--- config.mk ---
export PLATFORM = asap7
export DESIGN_NAME = stopwatch_time_keeper
export DESIGN_NICKNAME = d
export VERILOG_FILES = /design/src/rtl/stopwatch_time_keeper.sv
export SDC_FILE = /design/constraint.sdc
export NUM_CORES = 1
export LEC_CHECK = 0
export BUFFER_PORTS_ARGS = -buffer_cell BUFx4_ASAP7_75t_R
export CAP_MARGIN = 20
export CORE_ASPECT_RATIO = 0.7
export CORE_MARGIN = 1.5
export CORE_UTILIZATION = 40
export CORNER = WC
export DETAILED_ROUTE_END_ITERATION = 16
export GPL_TIMING_DRIVEN = 0
export PLACE_DENSITY = 0.59
export SLEW_MARGIN = 20
export SYNTH_ARGS = -nofsm -noshare
export SYNTH_HDL_FRONTEND = slang
export SYNTH_SLANG_ARGS = --single-unit
--- constraint.sdc ---
# times in ps, capacitances in fF
create_clock -name clk_10000Hz -period 2640 [get_ports clk_10000Hz]
set_input_delay 792 -clock clk_10000Hz [delete_from_list [all_inputs] [get_ports clk_10000Hz]]
set_output_delay 792 -clock clk_10000Hz [all_outputs]
set_load 1 [all_outputs]
--- src/rtl/stopwatch_time_keeper.sv ---
// rtl/stopwatch_time_keeper.sv - accumulates sub-second ticks into mm:ss.hh BCD time with optional lap hold
// Optional lap hold feature: define STOPWATCH_LAP_HOLD_EN to build the lap FSM and hold registers.
module stopwatch_time_keeper #(
  parameter int SUB_MAX = 9999,
  parameter int MIN_MAX = 59
) (
  input  logic        clk_10000Hz,
  input  logic        reset,
  input  logic        count_enable,
  input  logic [13:0] sub_in,
  input  logic        clear,
  input  logic        lap_pulse,
  output logic [3:0]  min_t,
  output logic [3:0]  min_o,
  output logic [3:0]  sec_t,
  output logic [3:0]  sec_o,
  output logic [3:0]  hun_t,
  output logic [3:0]  hun_o,
  output logic        lap_active,
  output logic        overflow
);

  // Time words are packed as {min_t, min_o, sec_t, sec_o, hun_t, hun_o}.
  logic [23:0] live_q;
  logic [23:0] live_n;
  logic [23:0] disp;
  logic [13:0] prev_sub;
  logic        overflow_q;
  logic        overflow_n;
  logic        tick;

  logic [13:0] sub_c;
  logic [13:0] hun_full;
  logic [3:0]  hun_t_n;
  logic [3:0]  hun_o_n;
  logic [3:0]  min_t_q, min_o_q, sec_t_q, sec_o_q;
  logic [3:0]  min_t_n, min_o_n, sec_t_n, sec_o_n;
  logic        min_at_max;

  // An out-of-range upstream value is clamped so the hundredths stay within 0..99.
  assign sub_c    = (sub_in > 14'(SUB_MAX)) ? 14'(SUB_MAX) : sub_in;
  assign hun_full = sub_c / 14'd100;
  assign hun_t_n  = 4'(hun_full / 14'd10);
  assign hun_o_n  = 4'(hun_full % 14'd10);

  // A falling sub-second count means the upstream counter wrapped to a new second.
  assign tick = count_enable && (sub_in < prev_sub);

  assign {min_t_q, min_o_q, sec_t_q, sec_o_q} = live_q[23:8];
  assign min_at_max = (min_t_q == 4'(MIN_MAX / 10)) && (min_o_q == 4'(MIN_MAX % 10));

  // Next live time: BCD seconds/minutes carry chain on tick, hundredths always follow sub_in.
  always_comb begin
    min_t_n    = min_t_q;
    min_o_n    = min_o_q;
    sec_t_n    = sec_t_q;
    sec_o_n    = sec_o_q;
    overflow_n = overflow_q;
    if (tick) begin
      if (sec_o_q == 4'd9) begin
        sec_o_n = 4'd0;
        if (sec_t_q == 4'd5) begin
          sec_t_n = 4'd0;
          if (min_at_max) begin
            min_t_n    = 4'd0;
            min_o_n    = 4'd0;
            overflow_n = 1'b1;
          end else if (min_o_q == 4'd9) begin
            min_o_n = 4'd0;
            min_t_n = min_t_q + 4'd1;
          end else begin
            min_o_n = min_o_q + 4'd1;
          end
        end else begin
          sec_t_n = sec_t_q + 4'd1;
        end
      end else begin
        sec_o_n = sec_o_q + 4'd1;
      end
    end
    live_n = {min_t_n, min_o_n, sec_t_n, sec_o_n, hun_t_n, hun_o_n};
  end

  // Live time, previous sub-second sample and sticky overflow; clear beats everything else.
  always_ff @(posedge clk_10000Hz or posedge reset) begin
    if (reset) begin
      live_q     <= 24'd0;
      prev_sub   <= 14'd0;
      overflow_q <= 1'b0;
    end else if (clear) begin
      live_q     <= 24'd0;
      prev_sub   <= 14'd0;
      overflow_q <= 1'b0;
    end else begin
      live_q     <= live_n;
      prev_sub   <= sub_in;
      overflow_q <= overflow_n;
    end
  end

`ifdef STOPWATCH_LAP_HOLD_EN
  typedef enum logic {
    LIVE = 1'b0,
    HOLD = 1'b1
  } lap_state_t;

  lap_state_t  state_q;
  lap_state_t  state_n;
  logic [23:0] hold_q;

  // Lap state register.
  always_ff @(posedge clk_10000Hz or posedge reset) begin
    if (reset) begin
      state_q <= LIVE;
    end else begin
      state_q <= state_n;
    end
  end

  // Lap next state: every lap pulse toggles, clear forces LIVE.
  always_comb begin
    state_n = state_q;
    if (clear) begin
      state_n = LIVE;
    end else if (lap_pulse) begin
      state_n = (state_q == LIVE) ? HOLD : LIVE;
    end
  end

  // Capture the post-edge live time so a tick on the lap edge is included in the frozen value.
  always_ff @(posedge clk_10000Hz or posedge reset) begin
    if (reset) begin
      hold_q <= 24'd0;
    end else if (clear) begin
      hold_q <= 24'd0;
    end else if ((state_q == LIVE) && lap_pulse) begin
      hold_q <= live_n;
    end
  end

  assign lap_active = (state_q == HOLD);
  assign disp       = lap_active ? hold_q : live_q;
`else
  logic unused_lap;
  assign unused_lap = lap_pulse;
  assign lap_active = 1'b0;
  assign disp       = live_q;
`endif

  assign {min_t, min_o, sec_t, sec_o, hun_t, hun_o} = disp;
  assign overflow = overflow_q;

endmodule

==> results.txt, run 1 <==
RSZ-0062 raised after global routing -> no
Leading cell types by count after synthesis -> INVx1 (40), AND2x2 (39), DFFASRHQNx1 (39)
Fmax -> 592.9 MHz
GRT Overall Usage -> 6.897%
Worst slew pin tran -> 109.6 ps
Cell Area, Placed -> 62.24 µm²
Initial Utilization -> 41.43%
Filler cells -> 719
Clock Latency Late Sink -> 81 ps
Via count -> 4302
Synthesized area per cell -> 0.1291 µm²
# diodes -> 0
Hold Buf Count CTS -> 0
Post-DRT Antenna Nets -> 0
Critical R2R Launch -> prev_sub[1]
Iter 0 DRT Violations -> 168
Xor and xnor area share after synthesis -> 4.776%
CTS clk-pin slew, worst paths -> 31 ps
Adder-Cell Fraction of Synth Area -> 0.9659%
Detailed placement HPWL -> 978.6 µm
Largest family of logic cells by synthesized area -> compound AO/OA/AOI/OAI gates
Seq/Total Area, Yosys -> 27.21%
Cells after Synth -> 421
Sequential Area -> 14.78 µm²
Top-count cell post-synth -> INVx1
Largest net degree at the start of global routing -> 17
Setup Crit Path Kind -> in2reg
Synth Register Bits -> 39
Slew Limit Fails -> 0
Peak VDD IR -> 0.2425 mV
Area Growth Syn to Fin -> 15.62%
Compound-Gate Fraction of Synth Area -> 31.74%
Max_slew headroom -> 65.74%
Setup slack, reg-to-reg -> 1804 ps
Grt ovf -> 0
First-pass GRT wire length -> 1972 µm
Pre-Repair DR Iteration Count -> 4
Residual DRC -> 0
Synth Flop Type -> DFFASRHQNx1
Rows -> 35
TritonCTS buffer count -> 5
Post-CTS Setup Inserts -> 0
Post-layout nets -> 524
Die Footprint -> 215.9 µm²
H-Tree Depth -> 2
Total power -> 57.07 µW
Clock root buffer -> BUFx4
Async set-or-reset flop fraction in the synthesized netlist -> 100.0%
Crit Path Max Fanout -> 10
WL final -> 1241 µm
GPL Wtd Cong -> 0.5625
DP Worst Slack -> 881.0 ps
R2R Path End -> disp[18]
Horiz. Die Dim -> 16.93 µm
Core ar. -> 131.1 µm²
Dominant cells by area after synthesis -> DFFASRHQNx1 (27%), AND2x2 (6.3%), AO21x1 (5.3%), AND3x1 (4.3%), OR3x1 (3.9%)
I/O pin total -> 45
Area share of and/or/nand/nor cells after synthesis -> 28.41%
PwrDens -> 908.4 mW/mm²
Setup Skew -> 5.215 ps
WP data required -> 2691 ps
Crit path time final -> 1687 ps
Setup WS post-layout -> 953.4 ps
Min-Delay Path Depth -> 2
Crit. End Element -> flip-flop
Post-CTS Resized -> 0
DR vias/cell -> 7.495
Sink Count -> 39
Mapped cell area -> 54.34 µm²
Ys Warns -> 1
Port Buffer Count -> 37
P_leak -> 667.8 nW
Outcome -> finished clean
Synth top area share -> 27.21%
Startpoint Class -> input port
Worst r2r path cells -> 15
Vias in the first global route -> 3869
Multi-input gate area -> 35.81 µm²
Cell taking the most area after synthesis -> DFFASRHQNx1
Max cap viols -> 0
Share of cells above drive strength 1 -> 37.10%
HP Start -> overflow
WL/cell -> 2.162 µm
Final hold violations -> 0
Final setup vio count -> 0
CTS tree -> done
Setup tns final -> 0 ps
Post-synth cell types -> 46
Arrival time at the worst endpoint -> 1737 ps
Worst hold path class -> reg2reg
Fin area -> 62.83 µm²
DIE HEIGHT -> 12.75 µm
Tcrit/Tclk final -> 63.89%
Hold EP -> overflow
CTS Buffer Depth -> 2
Hold Slack -> 105.5 ps
how the worst max path moves through the flow:
stage                         start       to  slack, ps  cells past startpoint
after floorplan           sub_in[9]  disp[2]        994                     18
after global placement    sub_in[9]  disp[2]        882                     19
after detailed placement  sub_in[9]  disp[2]        881                     19
after CTS                 sub_in[9]  disp[2]        962                     19
after global routing      sub_in[9]  disp[2]        930                     18
final                     sub_in[9]  disp[2]        953                     19
cell usage in the layout, fill, tap and decap left out, types with 2 or more instances in the layout:
cell type	count
OA21x2	19
XNOR2x2	12
AO211x2	7
AND2x4	2
AOI221x1	4
AND4x1	8
OR3x1	24
AO21x1	33
NOR2x1	15
XOR2x2	2
AOI211x1	5
TIEHIx1	39
OA31x2	5
AO22x1	4
BUFx2	10
NAND3x1	6
OAI21x1	10
OR4x1	6
BUFx3	7
MAJx2	4
AOI21x1	8
AO221x1	10
NAND2x1	21
BUFx6f	4
INVx1	39
BUFx10	2
AOI22x1	6
AND5x1	3
OR2x2	9
INVx2	2
OA211x2	9
OR5x1	2
BUFx4	42
DFFASRHQNx1	39
XNOR2x1	2
OA22x2	3
AO32x1	4
AND2x2	39
AO21x2	3
AND3x1	27
cell type report:
cell class	count	share of cell area (%)
tap	70	3.249
sequential	39	23.53
timing repair buffer	39	6.660
inverter	41	2.901
multi-input combinational	319	57.00
clock buffer	6	0.9283
tie	40	2.785
buffer	20	2.947
sequential cells by signal, summed over array words and instances, names as in the netlist:
name / count
disp: 24
prev_sub: 14
overflow: 1
through the flow:
stage	cells	util, %
3_5_place_dp	568	47.46
4_1_cts	574	47.90
5_1_grt	574	47.90
2_1_floorplan	459	-
3_3_place_gp	566	47.14
6_report	574	47.90
power by group:
group | total, mW | internal [mW] | leakage (nW) | switching (mW)
Combinational | 0.0390 | 0.0184 | 581 | 0.0200
Sequential | 0.0109 | 0.0105 | 77.7 | 0.000388
Clock | 0.00716 | 0.00297 | 9.19 | 0.00417
Total | 0.0571 | 0.0319 | 668 | 0.0245
layer usage:
layer  wire, µm  GRT usage, %  vias up
M1            -             -     1646
M2          569         19.00     2379
M3          520         11.70      242
M4          121         1.998       35
M5           29         1.204        0
M6            0             0        0
M7            0             0        -
cells by family after synthesis:
group | after synthesis
buf+inv | 61
compound gates | 134
fa+ha+maj | 4
simple gates | 165
other cells | 2
flops | 39
xor+xnor | 16
critical path, stage by stage:
cell and delay [ps]:
BUFx4 35, BUFx3 41, OA211x2 54, OAI21x1 53
AND3x2 64, OA31x2 69, OAI21x1 34, OR4x1 67
BUFx6f 36, AO21x1 47, AO21x2 55, AOI221x1 38
NOR3x1 57, OA21x2 69, XNOR2x1 42, AOI221x1 52
AO211x2 56, AO32x1 37, BUFx2 29
(Power assumes the default switching activity.)
==> run 2: changes to the inputs <==
ABC_AREA = 1   (was default)
PLACE_DENSITY = 0.61   (was 0.59)
clock period = 1390 ps   (was 2640 ps; I/O delays follow)
==> results.txt, run 2 <==
Startpoint Class -> input port
Core ar. -> 129.6 µm²
Max_slew headroom -> 62.80%
Most common cell after layout, fill and taps aside -> INVx1
Ys Warns -> 1
RSZ-0062 raised after global routing -> no
Worst hold path class -> reg2reg
Port Buffer Count -> 38
Slew Limit Fails -> 0
Residual DRC -> 0
Hold Buf Count CTS -> 0
Setup Skew -> 5.133 ps
Fmax -> 742.4 MHz
Final hold violations -> 0
Setup tns final -> 0 ps
Cell taking the most area after synthesis -> DFFASRHQNx1
Max reg flops -> 24
Critical R2R Launch -> prev_sub[1]
First-pass GRT wire length -> 1653 µm
Total power -> 151.0 µW
DR vias/cell -> 6.248
Crit path top cell by count -> AOI21x1
WL final -> 1000 µm
Initial Utilization -> 40.81%
WP data required -> 1442 ps
R2R Path End -> disp[22]
# diodes -> 0
PwrDens -> 2311 mW/mm²
CP peak stage delay -> 53 ps
Via count -> 4055
Die Footprint -> 211.3 µm²
Sink Count -> 39
HP Start -> overflow
Filler cells -> 716
Setup Crit Path Kind -> in2reg
CTS Buffer Depth -> 2
Clock Latency Late Sink -> 81 ps
Seq/Total Area, Yosys -> 27.95%
Max cap viols -> 0
Xor and xnor area share after synthesis -> 3.942%
Slowest CP cell -> AOI21x1
Grt ovf -> 0
Synth top area share -> 27.95%
Peak VDD IR -> 0.6395 mV
P_leak -> 668.6 nW
Horiz. Die Dim -> 16.74 µm
Rows -> 35
Arrival time at the worst endpoint -> 1399 ps
Critical Path Start -> sub_in[5]
I/O pin total -> 45
Vias in the first global route -> 3683
Crit path time final -> 1347 ps
Adder-Cell Fraction of Synth Area -> 0.2481%
Pre-Repair DR Iteration Count -> 2
Setup slack, reg-to-reg -> 546 ps
TritonCTS buffer count -> 5
Crit. End Element -> flip-flop
H-Tree Depth -> 2
Post-layout nets -> 597
Cells after Synth -> 454
Iter 0 DRT Violations -> 51
Synth Flop Type -> DFFASRHQNx1
Worst slew pin tran -> 119.0 ps
Outcome -> finished clean
Post-DRT Antenna Nets -> 0
Area Growth Syn to Fin -> 23.57%
Synth Register Bits -> 39
Synthesized area per cell -> 0.1165 µm²
Async set-or-reset flop fraction in the synthesized netlist -> 100.0%
Top-count cell post-synth -> INVx1
Largest family of logic cells by synthesized area -> simple AND/OR/NAND/NOR gates
Most frequent cells in the layout -> INVx1 (80), NAND2x1 (50), NOR2x1 (45)
GRT Overall Usage -> 5.714%
Crit Path Max Fanout -> 6
Worst r2r path cells -> 21
Leading cell types by count after synthesis -> INVx1 (85), NAND2x1 (51), NOR2x1 (45)
CTS tree -> done
GPL Wtd Cong -> 0.5432
CTS clk-pin slew, worst paths -> 35 ps
Compound-Gate Fraction of Synth Area -> 27.92%
Largest net degree at the start of global routing -> 17
Dominant cells by area after synthesis -> DFFASRHQNx1 (28%), OAI21x1 (9.5%), NAND2x1 (8.4%), AOI21x1 (8.2%), NOR2x1 (7.4%)
Final setup vio count -> 0
DIE HEIGHT -> 12.62 µm
Sequential Area -> 14.78 µm²
Detailed placement HPWL -> 810.4 µm
Multi-input gate area -> 33.32 µm²
Clock root buffer -> BUFx4
Tcrit/Tclk final -> 96.91%
Share of cells above drive strength 1 -> 30.57%
Area share of and/or/nand/nor cells after synthesis -> 30.65%
Worst Setup EP -> disp[2]
WL/cell -> 1.541 µm
Mapped cell area -> 52.90 µm²
Post-synth cell types -> 36
run 2: changes by cell type after synthesis, sizes merged, moves of 16 or more:
cell,previous run,this run
INV,41,90
NAND2,21,57
OAI21,10,43
NOR2,15,46
AOI21,8,37
OR3,25,8
AND3,28,12
AO21,36,20
run 2: power by group:
part / switching (mW) / internal [mW] / total (mW)
logic: 0.0582 / 0.0468 / 0.106
clock network: 0.00827 / 0.00852 / 0.0168
registers: 0.00312 / 0.0253 / 0.0285
run 2: cell families (layout without fill, tap and decap cells):
logic type      after synthesis  in the layout
buf+inv                      99            186
flops                        39             39
fa+ha+maj                     1              1
other cells                   2             40
xor+xnor                     13             13
simple gates                171            171
compound gates              129            129
run 2: what timing repair did:
action | CTS | global route
setup buffers | 13 | 26
resized for setup | 1 | 6
pin swaps | 9 | 25
setup endpoints to repair | 5 | 5
hold endpoints to repair | 0 | 0
run 2: metal layers:
metal	vias to the layer above	routed length (µm)	track usage, %
M6	0	0	0
M4	31	56	1.549
M2	2218	450	14.27
M3	146	469	10.75
M5	0	23	1.313
M1	1660	-	-
M7	-	0	0
run 2: stage by stage:
step | instance area [µm²] | util (%) | hold slack (ps) | instances | setup slack (ps)
after global routing | 65.36 | 50.43 | 92.57 | 649 | 3.875
after global placement | 60.73 | 46.85 | 85.66 | 600 | -178.2
after floorplan | 54.81 | - | 81.80 | 492 | -52.11
after detailed placement | 61.09 | 47.13 | 87.00 | 602 | -193.4
final | 65.36 | 50.43 | 85.60 | 649 | 42.97
after CTS | 63.13 | 48.71 | 86.63 | 623 | 0.5116
run 2: final cells by class:
type / instances / area share, %
clock buffer: 8 / 1.316
inverter: 90 / 6.246
sequential: 39 / 22.62
multi-input combinational: 314 / 50.97
tie: 40 / 2.677
tap: 70 / 3.123
buffer: 9 / 1.606
timing repair buffer: 79 / 11.44
run 2: how the worst min path moves through the flow:
| stage | endpoint | slack, ps | depth (start not counted) |
|---|---|---|---|
| after detailed placement | overflow | 87 | 1 |
| final | overflow | 86 | 1 |
| after global routing | overflow | 93 | 1 |
| after floorplan | overflow | 82 | 1 |
| after global placement | overflow | 86 | 1 |
| after CTS | overflow | 87 | 1 |
run 2: critical path: cells and delay by family:
kind	cells	cell delay, ps
buffers and inverters	4	155
and+or+nand+nor	9	313
AOI/OAI and AO/OA	15	506
==> run 3: changes to the inputs <==
PLACE_DENSITY = default   (was 0.61)
==> results.txt, run 3 (synthesis results as in run 2) <==
Outcome -> finished clean
Max reg flops -> 24
Cell Area, Placed -> 61.15 µm²
Detailed placement HPWL -> 818.9 µm
Final setup vio count -> 0
Via count -> 3871
Residual DRC -> 0
Most common cell after layout, fill and taps aside -> INVx1
Final Non-Filler Cells -> 634
Placed Cells -> 602
Die Footprint -> 211.3 µm²
TritonCTS buffer count -> 5
DIE HEIGHT -> 12.62 µm
Crit path top cell by count -> OAI21x1
Clock Latency Late Sink -> 82 ps
Setup tns final -> 0 ps
WP data required -> 1444 ps
Setup Crit Path Kind -> in2reg
First-pass GRT wire length -> 1654 µm
Horiz. Die Dim -> 16.74 µm
Crit. End Element -> flip-flop
Setup slack, reg-to-reg -> 549 ps
I/O pin total -> 45
Post-DRT Antenna Nets -> 0
Peak VDD IR -> 0.6177 mV
# diodes -> 0
Crit Path Max Fanout -> 6
Slowest CP cell -> AOI21x1
DP Worst Slack -> -191.6 ps
Iter 0 DRT Violations -> 47
H-Tree Depth -> 2
WL final -> 988 µm
P_leak -> 656.8 nW
Worst hold path class -> reg2reg
Hold Slack -> 85.25 ps
Max_slew headroom -> 62.26%
Fmax -> 745.7 MHz
Setup Skew -> 6.508 ps
Crit path time final -> 1341 ps
Largest net degree at the start of global routing -> 17
Tcrit/Tclk final -> 96.48%
Vias in the first global route -> 3541
Slew Limit Fails -> 0
Arrival time at the worst endpoint -> 1395 ps
CP peak stage delay -> 51 ps
CTS tree -> done
Fin area -> 64.43 µm²
CTS Buffer Depth -> 2
Pre-Repair DR Iteration Count -> 3
Core ar. -> 129.6 µm²
Multi-input gate area -> 33.26 µm²
Area Growth Syn to Fin -> 21.80%
Max cap viols -> 0
Sequential Area -> 14.78 µm²
Port Buffer Count -> 38
Sink Count -> 39
Grt ovf -> 0
WL/cell -> 1.558 µm
Filler cells -> 714
Most frequent cells in the layout -> INVx1 (81), NAND2x1 (51), NOR2x1 (45)
Clock root buffer -> BUFx4
PwrDens -> 2350 mW/mm²
GRT Overall Usage -> 5.771%
Share of cells above drive strength 1 -> 28.37%
Rows -> 35
Worst slew pin tran -> 120.8 ps
CTS clk-pin slew, worst paths -> 38 ps
Setup WS post-layout -> 48.99 ps
Final hold violations -> 0
DR vias/cell -> 6.106
Initial Utilization -> 40.81%
GPL Wtd Cong -> 0.5426
Hold Buf Count CTS -> 0
Post-layout nets -> 582
Startpoint Class -> input port
==> run 3: per-stage QoR <==
stage	power (mW)	utilization, %
after floorplan	0.1078	-
after global placement	0.1222	46.85
after detailed placement	0.1236	47.18
after CTS	0.1472	48.73
after global routing	0.1587	49.71
final	0.1514	49.71
==> run 3: routing by layer <==
| metal | global-route usage, % | vias up | part of all wire [%] | routed length (µm) |
|---|---|---|---|---|
| M1 | - | 1630 | - | - |
| M2 | 14.73 | 2078 | 46 | 454 |
| M3 | 10.58 | 133 | 46 | 451 |
| M4 | 1.697 | 30 | 5.9 | 58 |
| M5 | 1.199 | 0 | 2.3 | 23 |
| M6 | 0 | 0 | 0 | 0 |
| M7 | 0 | - | 0 | 0 |
==> run 3: repair_timing <==
| action | CTS | global route |
|---|---|---|
| setup buffers | 9 | 15 |
| gates resized for setup | 1 | 2 |
| pin swaps | 9 | 17 |
| setup endpoints to repair | 5 | 5 |
| endpoints found under the hold margin | 0 | 0 |
==> run 3: area by class of cell <==
type,count,share of cell area (%)
tap,70,3.168
multi-input combinational,314,51.62
clock buffer,8,1.742
buffer,9,1.629
tie,40,2.716
inverter,90,6.314
sequential,39,22.95
timing repair buffer,64,9.866
==> run 3: path summary, 6_finish.rpt <==
kind	endpoint	depth (start not counted)	start
hold reg to reg	overflow	1	overflow
hold / removal	overflow	1	overflow
min in group asynchronous	disp[8]	2	reset
max in group asynchronous	disp[14]	3	reset
setup / recovery	disp[2]	30	sub_in[12]
setup reg to reg	disp[22]	21	prev_sub[1]
==> run 3: worst max-delay path, delay by kind of cell <==
kind                   cells  cell delay, ps
AND/OR/NAND/NOR            8             254
AO/OA/AOI/OAI             16             516
buffers and inverters      6             201
==> run 3: where the power goes <==
part           switching [mW]  internal (mW)  leakage, nW
registers             0.00312         0.0253         80.8
clock network         0.00877         0.0121         21.0
logic                  0.0572         0.0442          555
